`src/rtl/x_uart_pkg.sv`:
```
// Shared types and constants for the x_uart serial blocks.
package x_uart_pkg;

    typedef enum logic [1:0] {IDLE, START, DATA, STOP} state_t;

    localparam int DEFAULT_CLKS_PER_BIT = 104;

    // Width of a down-counter that must hold CLKS_PER_BIT-1.
    function automatic int cnt_width(input int clks_per_bit);
        return (clks_per_bit <= 2) ? 1 : $clog2(clks_per_bit);
    endfunction

endpackage

```
`src/rtl/x_sync.sv`:
```
// Two-flop synchronizer for a single asynchronous input; RST_VAL sets the
// value both flops take in reset so an idle line looks idle out of reset.
module x_sync #(
    parameter logic RST_VAL = 1'b0
) (
    input  logic clk,
    input  logic rst_n,
    input  logic d,
    output logic q
);

    logic meta;

    always_ff @(posedge clk or negedge rst_n) begin
        if (!rst_n) begin
            meta <= RST_VAL;
            q    <= RST_VAL;
        end else begin
            meta <= d;
            q    <= meta;
        end
    end

endmodule

```
`src/rtl/x_uart_rx.sv`:
```
// 8N1 UART receiver feeding the x_ctrl command decoder.
// Optional macro X_UART_RX_MAJORITY_EN: 2-of-3 vote around each mid-bit sample.
module x_uart_rx
    import x_uart_pkg::*;
#(
    parameter int CLKS_PER_BIT = DEFAULT_CLKS_PER_BIT
) (
    input  logic       i_clk,
    input  logic       i_nrst,
    input  logic       i_rx,
    output logic       o_valid,
    output logic [7:0] o_data,
    output logic       o_frame_err
);

    localparam int H  = CLKS_PER_BIT / 2;
    localparam int CW = cnt_width(CLKS_PER_BIT);
`ifdef X_UART_RX_MAJORITY_EN
    localparam int MAJ_DLY = 1;
`else
    localparam int MAJ_DLY = 0;
`endif
    localparam logic [CW-1:0] START_LD = CW'(H + MAJ_DLY);
    localparam logic [CW-1:0] BIT_LD   = CW'(CLKS_PER_BIT - 1);

    logic          rx_s;
    logic          rx_p;
    logic          bit_in;
    state_t        state;
    logic [CW-1:0] cnt;
    logic [2:0]    idx;
    logic [7:0]    shreg;

    x_sync #(.RST_VAL(1'b1)) u_sync (
        .clk   (i_clk),
        .rst_n (i_nrst),
        .d     (i_rx),
        .q     (rx_s)
    );

    always_ff @(posedge i_clk or negedge i_nrst) begin
        if (!i_nrst) rx_p <= 1'b1;
        else         rx_p <= rx_s;
    end

`ifdef X_UART_RX_MAJORITY_EN
    // History of rx_s so that, one cycle after mid-bit, the vote window
    // covers mid-1, mid and mid+1; all sample points shift by one cycle.
    logic h0, h1;

    always_ff @(posedge i_clk or negedge i_nrst) begin
        if (!i_nrst) begin
            h0 <= 1'b1;
            h1 <= 1'b1;
        end else begin
            h0 <= rx_s;
            h1 <= h0;
        end
    end

    assign bit_in = (h1 & h0) | (h1 & rx_s) | (h0 & rx_s);
`else
    assign bit_in = rx_s;
`endif

    always_ff @(posedge i_clk or negedge i_nrst) begin
        if (!i_nrst) begin
            state       <= IDLE;
            cnt         <= '0;
            idx         <= '0;
            shreg       <= '0;
            o_valid     <= 1'b0;
            o_data      <= 8'h00;
            o_frame_err <= 1'b0;
        end else begin
            o_valid     <= 1'b0;
            o_frame_err <= 1'b0;
            case (state)
                IDLE: begin
                    // Falling edge only: a line stuck low never re-triggers.
                    if (rx_p && !rx_s) begin
                        cnt   <= START_LD;
                        state <= START;
                    end
                end
                START: begin
                    if (cnt != '0) begin
                        cnt <= cnt - CW'(1);
                    end else if (!bit_in) begin
                        cnt   <= BIT_LD;
                        idx   <= '0;
                        state <= DATA;
                    end else begin
                        state <= IDLE;
                    end
                end
                DATA: begin
                    if (cnt != '0) begin
                        cnt <= cnt - CW'(1);
                    end else begin
                        shreg <= {bit_in, shreg[7:1]};
                        cnt   <= BIT_LD;
                        idx   <= idx + 3'd1;
                        if (idx == 3'd7) state <= STOP;
                    end
                end
                STOP: begin
                    if (cnt != '0) begin
                        cnt <= cnt - CW'(1);
                    end else begin
                        if (bit_in) begin
                            o_valid <= 1'b1;
                            o_data  <= shreg;
                        end else begin
                            o_frame_err <= 1'b1;
                        end
                        state <= IDLE;
                    end
                end
                default: state <= IDLE;
            endcase
        end
    end

endmodule
```
`config.mk`:
```
export PLATFORM = asap7
export DESIGN_NAME = x_uart_rx
export DESIGN_NICKNAME = d
export VERILOG_FILES = /design/src/rtl/x_uart_pkg.sv /design/src/rtl/x_sync.sv /design/src/rtl/x_uart_rx.sv
export SDC_FILE = /design/constraint.sdc
export NUM_CORES = 1
export LEC_CHECK = 0
export BUFFER_PORTS_ARGS = -buffer_cell BUFx2_ASAP7_75t_R
export CAP_MARGIN = 20
export CORE_ASPECT_RATIO = 1.75
export CORE_MARGIN = 2
export CORE_UTILIZATION = 64
export CORNER = TC
export CTS_CLUSTER_SIZE = 12
export DETAILED_ROUTE_END_ITERATION = 10
export GPL_ROUTABILITY_DRIVEN = 1
export HOLD_SLACK_MARGIN = 12.0
export PLACE_DENSITY = 0.85
export SLEW_MARGIN = 20
export SYNTH_ARGS = -nofsm -noshare
export SYNTH_HDL_FRONTEND = slang
export SYNTH_SLANG_ARGS = --single-unit
```
`constraint.sdc`:
```
# times in ps, capacitances in fF
create_clock -name i_clk -period 402 [get_ports i_clk]
set_input_delay 40.2 -clock i_clk [delete_from_list [all_inputs] [get_ports i_clk]]
set_output_delay 40.2 -clock i_clk [all_outputs]
set_load 0.5 [all_outputs]
```
`asap7_excerpts/config.mk`:
```
# Some lines of asap7/config.mk
# A value set with ?= is a default, which the design's own settings replace.
export DONT_USE_CELLS          = *x1p*_ASAP7* *xp*_ASAP7*
export DONT_USE_CELLS          += SDF* ICG*
export IO_PLACER_H             ?= M4
export IO_PLACER_V             ?= M5
export MIN_ROUTING_LAYER       ?= M2
export MIN_CLK_ROUTING_LAYER   ?= M4
export MAX_ROUTING_LAYER       ?= M7
```
`asap7_excerpts/tech.lef`:
```
# Some lines of asap7/lef/asap7_tech_1x_201209.lef
LAYER M2
  TYPE ROUTING ;
  DIRECTION HORIZONTAL ;
  WIDTH 0.018 ;
  PITCH 0.045 0.036 ;
END M2
LAYER M3
  TYPE ROUTING ;
  DIRECTION VERTICAL ;
  PITCH 0.036 ;
  WIDTH 0.018 ;
END M3
LAYER M4
  TYPE ROUTING ;
  DIRECTION HORIZONTAL ;
  PITCH 0.048 ;
  WIDTH 0.024 ;
END M4
LAYER M5
  TYPE ROUTING ;
  DIRECTION VERTICAL ;
  PITCH 0.048 ;
  WIDTH 0.024 ;
END M5
LAYER M6
  TYPE ROUTING ;
  DIRECTION HORIZONTAL ;
  PITCH 0.064 ;
  WIDTH 0.032 ;
END M6
LAYER M7
  TYPE ROUTING ;
  DIRECTION VERTICAL ;
  PITCH 0.064 ;
  WIDTH 0.032 ;
  TYPE ROUTING ;
  DIRECTION VERTICAL ;
END M7
# Some lines of asap7/lef/asap7sc7p5t_28_R_1x_220121a.lef
SITE asap7sc7p5t
  CLASS CORE ;
  SIZE 0.054 BY 0.270 ;
END asap7sc7p5t
```
`asap7_excerpts/setRC.tcl`:
```
# Some lines of asap7/setRC.tcl
# Resistance in kohm and capacitance in fF, per um of wire. Final timing uses extracted values instead.
set_layer_rc -layer M2 -resistance 4.62311E-02 -capacitance 1.84542E-01
set_layer_rc -layer M3 -resistance 3.63251E-02 -capacitance 1.53955E-01
set_layer_rc -layer M4 -resistance 2.03083E-02 -capacitance 1.89434E-01
set_layer_rc -layer M5 -resistance 1.93005E-02 -capacitance 1.71593E-01
set_layer_rc -layer M6 -resistance 1.18619E-02 -capacitance 1.76146E-01
set_layer_rc -layer M7 -resistance 1.25311E-02 -capacitance 1.47030E-01
set_wire_rc -signal -resistance 3.23151E-02 -capacitance 1.73323E-01
set_wire_rc -clock -resistance 5.13971E-02 -capacitance 1.44549E-01
```
`asap7_excerpts/cells.lib`:
```
/* An excerpt, not the whole library; the values are those that the flow read. It holds, for a
   selection of cell families, the type with the most instances after synthesis. It also covers part
   of the worst setup path after synthesis. Delay tables are given for some arcs of that path, cut
   to the rows and columns near its slews and loads. The other tables are samples, cut to their
   first index points. Units and nominal conditions, the same in each file, are given once. Other
   cells, attributes and tables are omitted. */
/* asap7/lib/NLDM/asap7sc7p5t_INVBUF_RVT_TT_nldm_220122.lib.gz */
library (asap7sc7p5t_INVBUF_RVT_TT_nldm_211120) {
  delay_model : table_lookup;
  capacitive_load_unit (1,ff);
  leakage_power_unit : "1pW";
  time_unit : "1ps";
  voltage_unit : "1V";
  nom_temperature : 25;
  nom_voltage : 0.7;
  operating_conditions (PVT_0P7V_25C) {
    process : 1;
    temperature : 25;
    voltage : 0.7;
  }
  lu_table_template (delay_template_7x7_x1) {
    variable_1 : input_net_transition;
    variable_2 : total_output_net_capacitance;
  }
  cell (BUFx12f_ASAP7_75t_R) {
    area : 0.26244;
    pin (Y) {
      direction : output;
      function : "A";
      max_capacitance : 368.64;
      timing () {
        related_pin : "A";
        timing_sense : positive_unate;
        timing_type : combinational;
        cell_rise (delay_template_7x7_x1) {
          index_1 ("10, 20");
          index_2 ("5.76, 11.52, 23.04");
          values ( \
            "16.961, 19.547, 24.0485", \
            "20.194, 22.7676, 27.2723" \
          );
        }
      }
    }
    pin (A) {
      direction : input;
      capacitance : 2.34288;
    }
  }
  cell (BUFx6f_ASAP7_75t_R) {
    area : 0.1458;
    pin (Y) {
      direction : output;
      function : "A";
      max_capacitance : 184.32;
      timing () {
        related_pin : "A";
        timing_sense : positive_unate;
        timing_type : combinational;
        cell_rise (delay_template_7x7_x1) {
          index_1 ("5, 10, 20");
          index_2 ("5.76, 11.52, 23.04");
          values ( \
            "17.1104, 21.3629, 29.3102", \
            "18.8364, 23.095, 31.0416", \
            "22.1322, 26.3731, 34.3126" \
          );
        }
      }
    }
    pin (A) {
      direction : input;
      capacitance : 1.20287;
    }
  }
  cell (INVx1_ASAP7_75t_R) {
    area : 0.04374;
    leakage_power () {
      value : 51.1588;
    }
    pin (Y) {
      direction : output;
      function : "!A";
      max_capacitance : 46.08;
    }
    pin (A) {
      direction : input;
      capacitance : 0.619928;
    }
  }
}
/* asap7/lib/NLDM/asap7sc7p5t_OA_RVT_TT_nldm_211120.lib.gz */
library (asap7sc7p5t_OA_RVT_TT_nldm_211120) {
  lu_table_template (delay_template_7x7_x1) {
    variable_1 : input_net_transition;
    variable_2 : total_output_net_capacitance;
  }
  cell (OA21x2_ASAP7_75t_R) {
    area : 0.10206;
    leakage_power () {
      value : 177.822;
    }
    pin (Y) {
      direction : output;
      function : "(A1 * B) + (A2 * B)";
      max_capacitance : 92.16;
      timing () {
        related_pin : "A2";
        timing_sense : positive_unate;
        timing_type : combinational;
        cell_rise (delay_template_7x7_x1) {
          index_1 ("10, 20");
          index_2 ("1.44, 2.88");
          values ( \
            "21.9589, 25.6327", \
            "25.0815, 28.7889" \
          );
        }
      }
    }
    pin (A1) {
      direction : input;
      capacitance : 0.554684;
    }
    pin (A2) {
      direction : input;
      capacitance : 0.584891;
    }
    pin (B) {
      direction : input;
      capacitance : 0.572654;
    }
  }
}
/* asap7/lib/NLDM/asap7sc7p5t_SEQ_RVT_TT_nldm_220123.lib */
library (asap7sc7p5t_SEQ_RVT_TT_nldm_220123) {
  lu_table_template (delay_template_7x7) {
    variable_1 : input_net_transition;
    variable_2 : total_output_net_capacitance;
  }
  power_lut_template (passive_power_template_7x1) {
    variable_1 : input_transition_time;
  }
  cell (DFFASRHQNx1_ASAP7_75t_R) {
    area : 0.37908;
    leakage_power () {
      value : 288.555;
    }
    pin (QN) {
      direction : output;
      function : "IQN";
      max_capacitance : 46.08;
      timing () {
        related_pin : "CLK";
        timing_sense : non_unate;
        timing_type : rising_edge;
        cell_rise (delay_template_7x7) {
          index_1 ("5, 10");
          index_2 ("2.88, 5.76");
          values ( \
            "65.0016, 79.1087", \
            "66.7304, 80.8384" \
          );
        }
      }
    }
    pin (CLK) {
      direction : input;
      capacitance : 0.462899;
      internal_power () {
        when : "(!D * !RESETN * !SETN * !QN)";
        rise_power (passive_power_template_7x1) {
          index_1 ("5, 10");
          values ( \
            "0.267014, 0.264108" \
          );
        }
      }
    }
    pin (D) {
      direction : input;
      capacitance : 0.561679;
    }
    pin (RESETN) {
      direction : input;
      capacitance : 0.73979;
    }
    pin (SETN) {
      direction : input;
      capacitance : 1.07945;
    }
    ff (IQN,IQNN) {
      clear : "!SETN";
      clocked_on : "CLK";
      next_state : "!D";
      preset : "!RESETN";
    }
  }
}
/* asap7/lib/NLDM/asap7sc7p5t_SIMPLE_RVT_TT_nldm_211120.lib.gz */
library (asap7sc7p5t_SIMPLE_RVT_TT_nldm_211120) {
  lu_table_template (delay_template_7x7_x1) {
    variable_1 : input_net_transition;
    variable_2 : total_output_net_capacitance;
  }
  cell (AND4x1_ASAP7_75t_R) {
    area : 0.10206;
    pin (Y) {
      direction : output;
      function : "(A * B * C * D)";
      max_capacitance : 46.08;
      timing () {
        related_pin : "D";
        timing_sense : positive_unate;
        timing_type : combinational;
        cell_rise (delay_template_7x7_x1) {
          index_1 ("20, 40");
          index_2 ("0.72, 1.44");
          values ( \
            "32.0554, 36.2086", \
            "34.6562, 38.8643" \
          );
        }
      }
    }
    pin (A) {
      direction : input;
      capacitance : 0.59462;
    }
    pin (B) {
      direction : input;
      capacitance : 0.552521;
    }
    pin (C) {
      direction : input;
      capacitance : 0.549304;
    }
    pin (D) {
      direction : input;
      capacitance : 0.567779;
    }
  }
  cell (AND5x2_ASAP7_75t_R) {
    area : 0.2916;
    pin (Y) {
      direction : output;
      function : "(A * B * C * D * E)";
      max_capacitance : 368.64;
      timing () {
        related_pin : "C";
        timing_sense : positive_unate;
        timing_type : combinational;
        cell_rise (delay_template_7x7_x1) {
          index_1 ("40, 80");
          index_2 ("5.76, 11.52, 23.04");
          values ( \
            "55.0268, 68.1517, 91.9185", \
            "61.122, 74.5395, 98.4885" \
          );
        }
      }
    }
    pin (A) {
      direction : input;
      capacitance : 0.997415;
    }
    pin (B) {
      direction : input;
      capacitance : 0.948971;
    }
    pin (C) {
      direction : input;
      capacitance : 0.977818;
    }
    pin (D) {
      direction : input;
      capacitance : 0.947618;
    }
    pin (E) {
      direction : input;
      capacitance : 0.934934;
    }
  }
}
```
# Word-level counts from Yosys, hierarchy flattened
# Cells that the tools add are included.
[totals] ff_bits=33 output_inout_bits=10 wordCells=58
[classes] reduce_logical=10 addsub=2 mux=23 n_bitwise=1 eq_ne=12
[op_table] op="2-to-1 mux 7 bit" n=5
[op_table] op="case mux 7 bit (4 select lines)" n=1
[op_table] op="inequality test 2 bit, second input constant" n=7
[op_table] op="2-to-1 mux 2 bit" n=6
[op_table] op="2-to-1 mux 3 bit" n=3
[op_table] op="case mux 2 bit (4 select lines)" n=1
[op_table] op="nonzero test 7 bit" n=1
[op_table] op="subtractor 7 x 1 -> 7 bit, second input constant" n=1
[op_table] op="2-to-1 mux 1 bit" n=6
[op_table] op="case mux 3 bit (2 select lines)" n=1
[op_table] op="AND reduction 3 bit" n=2
[op_table] op="AND reduction 5 bit" n=1
[op_table] op="equality test 2 bit, second input constant" n=2
[op_table] op="AND reduction 4 bit" n=1
[op_table] op="adder 3 x 1 -> 3 bit, second input constant" n=1
[op_table] op="equality test 3 bit, second input constant" n=1
[op_table] op="inequality test 3 bit, second input constant" n=1
[op_table] op="equality test 2 x 1 -> 1 bit, second input constant" n=1
[op_table] op="zero test 2 bit" n=1
[op_table] op="AND reduction 2 bit" n=1
[op_table] op="nonzero test 2 bit" n=1
[op_table] op="logical AND 1 bit" n=1
[op_table] op="zero test 1 bit" n=1
[op_table] op="inverter 1 bit" n=1

# Logic depth before layout (Yosys ltp)
[logic_depth] depth_word=4 ltp_mapped=7 mapped_depth_nobuf=4

# By module
# Synthesis repeated with hierarchy kept, for this count alone.
[hier_totals] hier_cells=156 hier_area_um2=24.538
[by_module_without_submodules] mod="x_uart_rx" cells_each=151 area_per_inst_um2=23.590 instances=1
[by_module_without_submodules] mod="x_sync" cells_each=5 area_per_inst_um2=0.948 instances=1

# Worst setup path before layout
# OpenSTA, ideal clock, no wires.
[synth_timing] path_kind="flip-flop to flip-flop" from="register cnt[2]" to="register shreg[0]" slack_ps=157.2 path_stages_with_launch=6 setup_time_ps=18.8 arrival_time_ps=226.0 path_cell_list="DFFASRHQNx1 -> AND5x2 -> AND4x1 -> BUFx6f -> BUFx12f -> OA21x2"
[synth_via] elab_chain_cells=3
[synth_rtl] item="start, declared" line_no="x_uart_rx.sv:30" rtl="logic [CW-1:0] cnt;"
[synth_rtl] item="start signal, assigned" line_no="x_uart_rx.sv:88" rtl="cnt <= cnt - CW'(1);"
[synth_rtl] item="start signal, assigned" line_no="x_uart_rx.sv:99" rtl="cnt <= cnt - CW'(1);"
[synth_rtl] item="start signal, assigned" line_no="x_uart_rx.sv:109" rtl="cnt <= cnt - CW'(1);"
[synth_rtl] item="nonzero test 7 bit" line_no="x_uart_rx.sv:98" rtl="if (cnt != '0) begin"
[synth_rtl] item="inverter 1 bit (no line)"
[synth_rtl] item="AND reduction 2 bit (no line)"
[synth_rtl] item="end signal, assigned" line_no="x_uart_rx.sv:101" rtl="shreg <= {bit_in, shreg[7:1]};"
[synth_rtl] item="end, declared" line_no="x_uart_rx.sv:32" rtl="logic [7:0] shreg;"
# Every way passes these cells.
# A chain may end at the register's enable or synchronous reset.

# Worst setup path after layout
[layout_timing] from="register state[1]" to="register shreg[5]"
[layout_via] elab_chain_cells=2
[layout_rtl] item="start, declared" line_no="x_uart_rx.sv:29" rtl="state_t state;"
[layout_rtl] item="start signal, assigned" line_no="x_uart_rx.sv:68" rtl="state <= IDLE;"
[layout_rtl] item="start signal, assigned" line_no="x_uart_rx.sv:83" rtl="state <= START;"
[layout_rtl] item="start signal, assigned" line_no="x_uart_rx.sv:92" rtl="state <= DATA;"
[layout_rtl] item="equality test 2 bit" line_no="x_uart_rx.sv:78" rtl="case (state)"
[layout_rtl] item="AND reduction 2 bit (no line)"
# Every way passes these cells.

# Cells and area after synthesis, for the excerpt's cell types
[synth_cells_by_type] cell="DFFASRHQNx1" n=33 total_area_um2=12.510
[synth_cells_by_type] cell="INVx1" n=27 total_area_um2=1.181
[synth_cells_by_type] cell="OA21x2" n=21 total_area_um2=2.143
[synth_cells_by_type] cell="AND4x1" n=5 total_area_um2=0.510
[synth_cells_by_type] cell="BUFx6f" n=3 total_area_um2=0.437
[synth_cells_by_type] cell="AND5x2" n=1 total_area_um2=0.292
[synth_cells_by_type] cell="BUFx12f" n=1 total_area_um2=0.262
[synth_cells_by_type] cell="types not in the excerpt (22)" n=78 total_area_um2=7.859
[synth_cells_by_type] cell="all cells" n=169 total_area_um2=25.194

# Worst setup path after synthesis, arc by arc
# OpenSTA, ideal clock, no wires.
[synth_path_start] path_kind="flip-flop to flip-flop" launch_clk_at_ps=0.0
[synth_path_arcs] cell="DFFASRHQNx1" arc="CLK -> QN" edge_in_out="rise -> rise" in_slew_ps=0.0 load_cap_fF=4.39 arc_delay_ps=70.7 out_arrival_ps=70.7
[synth_path_arcs] cell="AND5x2" arc="C -> Y" edge_in_out="rise -> rise" in_slew_ps=51.9 load_cap_fF=5.30 arc_delay_ps=55.8 out_arrival_ps=126.5
[synth_path_arcs] cell="AND4x1" arc="D -> Y" edge_in_out="rise -> rise" in_slew_ps=33.6 load_cap_fF=1.20 arc_delay_ps=36.6 out_arrival_ps=163.1
[synth_path_arcs] cell="BUFx6f" arc="A -> Y" edge_in_out="rise -> rise" in_slew_ps=19.0 load_cap_fF=8.28 arc_delay_ps=23.7 out_arrival_ps=186.8
[synth_path_arcs] cell="BUFx12f" arc="A -> Y" edge_in_out="rise -> rise" in_slew_ps=16.5 load_cap_fF=6.65 arc_delay_ps=19.5 out_arrival_ps=206.2
[synth_path_arcs] cell="OA21x2" arc="A2 -> Y" edge_in_out="rise -> rise" in_slew_ps=10.2 load_cap_fF=0.56 arc_delay_ps=19.8 out_arrival_ps=226.0
[synth_path_end] arrival_time_ps=226.0 required_time_ps=383.2 slack_ps=157.2

==> results.md <==
- The final layout net count is 218.
- After synthesis, the cell types taking the most area are DFFASRHQNx1 (50%), OA21x2 (8.5%), NAND2x1 (6.9%), INVx1 (4.7%), OAI21x1 (3.2%).
- The highest attainable clock frequency is 3400 MHz.
- The detailed-router iteration count before antenna repair is 2.
- The data arrival time of the worst path is 327 ps.
- The die covers 108 um2.
- The routability congestion estimate is 0.512.
- Wires add up to 395 um.
- After floorplanning, the core was divided into 30 placement rows.
- The die is 12.3 um tall.
- Dividing total power by cell area gives a power density of 8630 mW/mm2.
- The minimum clock period is 294 ps.
- The growth of design area from synthesis to finish is 15.0%.
- The power after layout is 250 uW.
- The maximum vdd drop is 3.89 mV.
- The min-delay analysis places its worst path in the category input port to flop.
- The filler-free cell count of the finished design is 275.
- On the worst path, the slowest cell contributes a delay of 100 ps.
- The clock insertion delay at the later pin of the skew report is 51 ps.
- Once the clock tree was built, the resizer swapped 0 gates to a different size.
- The count of yosys warnings during synthesis is 1.
- In the layout the commonest cells are DFFASRHQNx1 (33), TIEHIx1 (33), INVx1 (27), OA21x2 (21), BUFx2 (21).
- The root buffer selected by CTS is BUFx2.
- The count of boundary I/O pins is 13.
- The number of placed instances, taps included, is 265.
- The H-tree depth is 2.
- The critical path required time is 435 ps.
- The worst pin sits at a relative slew slack of 0.542.
- Among all stages on the critical path, the largest delay is contributed by DFFASRHQNx1.
- Setup repair after global routing left no endpoint under its margin.
- For this run the aggregate overflow at the end of global routing stands at 0.
- Counting every instance in the synthesized netlist gives 169.
- The horizontal die dimension is 8.74 um.
- Using the TritonRoute via totals, the vias-per-cell ratio works out to 5.77.
- The largest buffer count on any clock path is 2.
- The signal on the critical path passes through INVx1 > AND4x1 > OA21x2.
- The total clock buffers created by CTS is 5.
- Averaged over all synthesized cells, the footprint is 0.149 um2.
- Of all nets on the critical path, the largest fanout is 16.
- The share of the Yosys chip area taken by registers is 0.497.
- The worst setup path is launched from a flop.
- The effective utilization at floorplan is 0.670.
- Final hold analysis gives a worst-case slack of 19.1 ps.
- TritonCTS built the clock tree.
- For the final routed database, the setup TNS stands at 0 ps.
- The largest net degree at the start of global routing is 34.
- Of the cells placed in the final design, the portion with a size suffix greater than 1 is 0.256.
- The aggregate global-route resource usage is 0.0482.
- The cell type contributing the most total cell area after synthesis is DFFASRHQNx1.
- Fill cells in the final layout number 178.
- For this design, the sink count on the clock tree is 33.
- The final hold violation count is 0.
- The final-report max-slew violation count was 0.
- STA classifies the critical path endpoint as a flop.
- The total of max-cap violations is 0.
- The run finished with clean final reports.
- The detail-routed net length per standard cell is 1.44 um.
- Once detailed placement completed, the half-perimeter wirelength came to 297 um.
- The synthesis-stage register bit count is 33.
- The number of global-route vias before repair is 1508.
- The remaining antenna violation count after routing is 0.
- The setup path with the least slack is of type flop to flop.
- Between clock sinks in the finished design, the worst skew comes to 5.24 ps.
- After synthesis, the netlist uses 29 different library cells.
- The final cycle utilization of the critical path is 0.731.
- The final cell utilization of the core is 0.770.
- The DRC violations left is 0.
- The wire length of the first global-routing pass is 697 um.
- The leakage power summed over all cells is 0.0199 uW.
- Setup violations remaining at the end of the flow were counted as 0.
- The share of synthesized area in the top cell type comes to 0.497.
- The number of diodes added for antenna fixing is 0.
- For the pin with the worst max-slew slack, the measured transition is 146 ps.
- The clock-pin slew on the worst setup and hold paths is 30 ps.
- After synthesis the cells add up to 25.2 um2.
- The routed via count is 1586.
- The core region is 37.6 um2.
- In this run the tool buffered the top-level ports with 12 buffer cells.
- The DRC marker count from the first detailed-route iteration is 42.
- The post-CTS setup buffer count is 0.
- In this run, post-CTS hold repair placed 3 buffers.
[where the power goes]
part	leakage, uW	internal [uW]	switching, uW
clock network	0.000648	23.4	30.0
registers	0.00511	90.1	27.1
logic	0.0141	39.2	40.4
total	0.0199	153	97.4
[path summary, 6_finish.rpt]
check / slack [ps] / start / cells past startpoint / end
min: 19 / i_rx / 3 / u_sync.meta
min in group asynchronous: 26 / i_nrst / 2 / shreg[6]
max: 108 / state[1] / 3 / shreg[5]
min reg2reg: 45 / u_sync.meta / 1 / u_sync.q
max reg2reg: 108 / state[1] / 3 / shreg[5]
max in group asynchronous: 308 / i_nrst / 2 / rx_p
[cell type report]
cell class | instances | area (um2) | area share
timing repair buffer | 15 | 1.09 | 0.0377
inverter | 27 | 1.18 | 0.0408
sequential | 33 | 12.5 | 0.432
multi-input combinational | 100 | 10.4 | 0.358
tie | 33 | 1.44 | 0.0498
clock buffer | 7 | 0.612 | 0.0211
tap | 60 | 1.75 | 0.0604
[worst max-delay path: cells and delay by family (launching register included)]
| family | cells | cell delay (ps) |
|---|---|---|
| AO/OA/AOI/OAI | 1 | 42 |
| buffers and inverters | 1 | 41 |
| AND/OR/NAND/NOR | 1 | 91 |
| flip-flops | 1 | 100 |
[layer usage]
layer	GRT usage	routed length [um]	vias up
M7	0	0	-
M6	0	0	0
M5	0.0169	12	0
M4	0.0136	25	14
M3	0.111	227	80
M2	0.0897	128	882
M1	-	-	610
[flip-flops by register name, summed over array words and instances (netlist names), 2 cells and up]
| register | cells |
|---|---|
| idx | 3 |
| state | 2 |
| cnt | 7 |
| o_data | 8 |
| shreg | 8 |
[Yosys cell counts, drive strengths merged]
cell type	instances
OR2	3
OA21	21
OR3	4
OAI22	1
AND4	6
AND5	1
OR4	2
NOR2	6
AOI211	2
NAND3	1
OA211	1
INV	27
NOR3	1
AOI21	5
AND2	4
TIEHI	1
NAND2	21
AND3	8
BUF	8
OAI21	7
AO221	1
DFFASRHQN	33
AO21	5
[cell families (layout without fill, tap and decap cells)]
family / count (synthesis) / count (layout) / share of synthesized area
other cells: 1 / 33 / 0.00174
flops: 33 / 33 / 0.497
buf+inv: 35 / 49 / 0.0897
compound gates: 43 / 43 / 0.188
simple gates: 57 / 57 / 0.224
[metrics by stage]
step	worst slack (ps)	cell area (um2)
global placement	120	28.1
CTS	108	29.0
floorplan	157	26.6
finish	108	29.0
global route	98.5	29.0
detailed placement	114	28.1
Power figures use the tool's default switching activity.
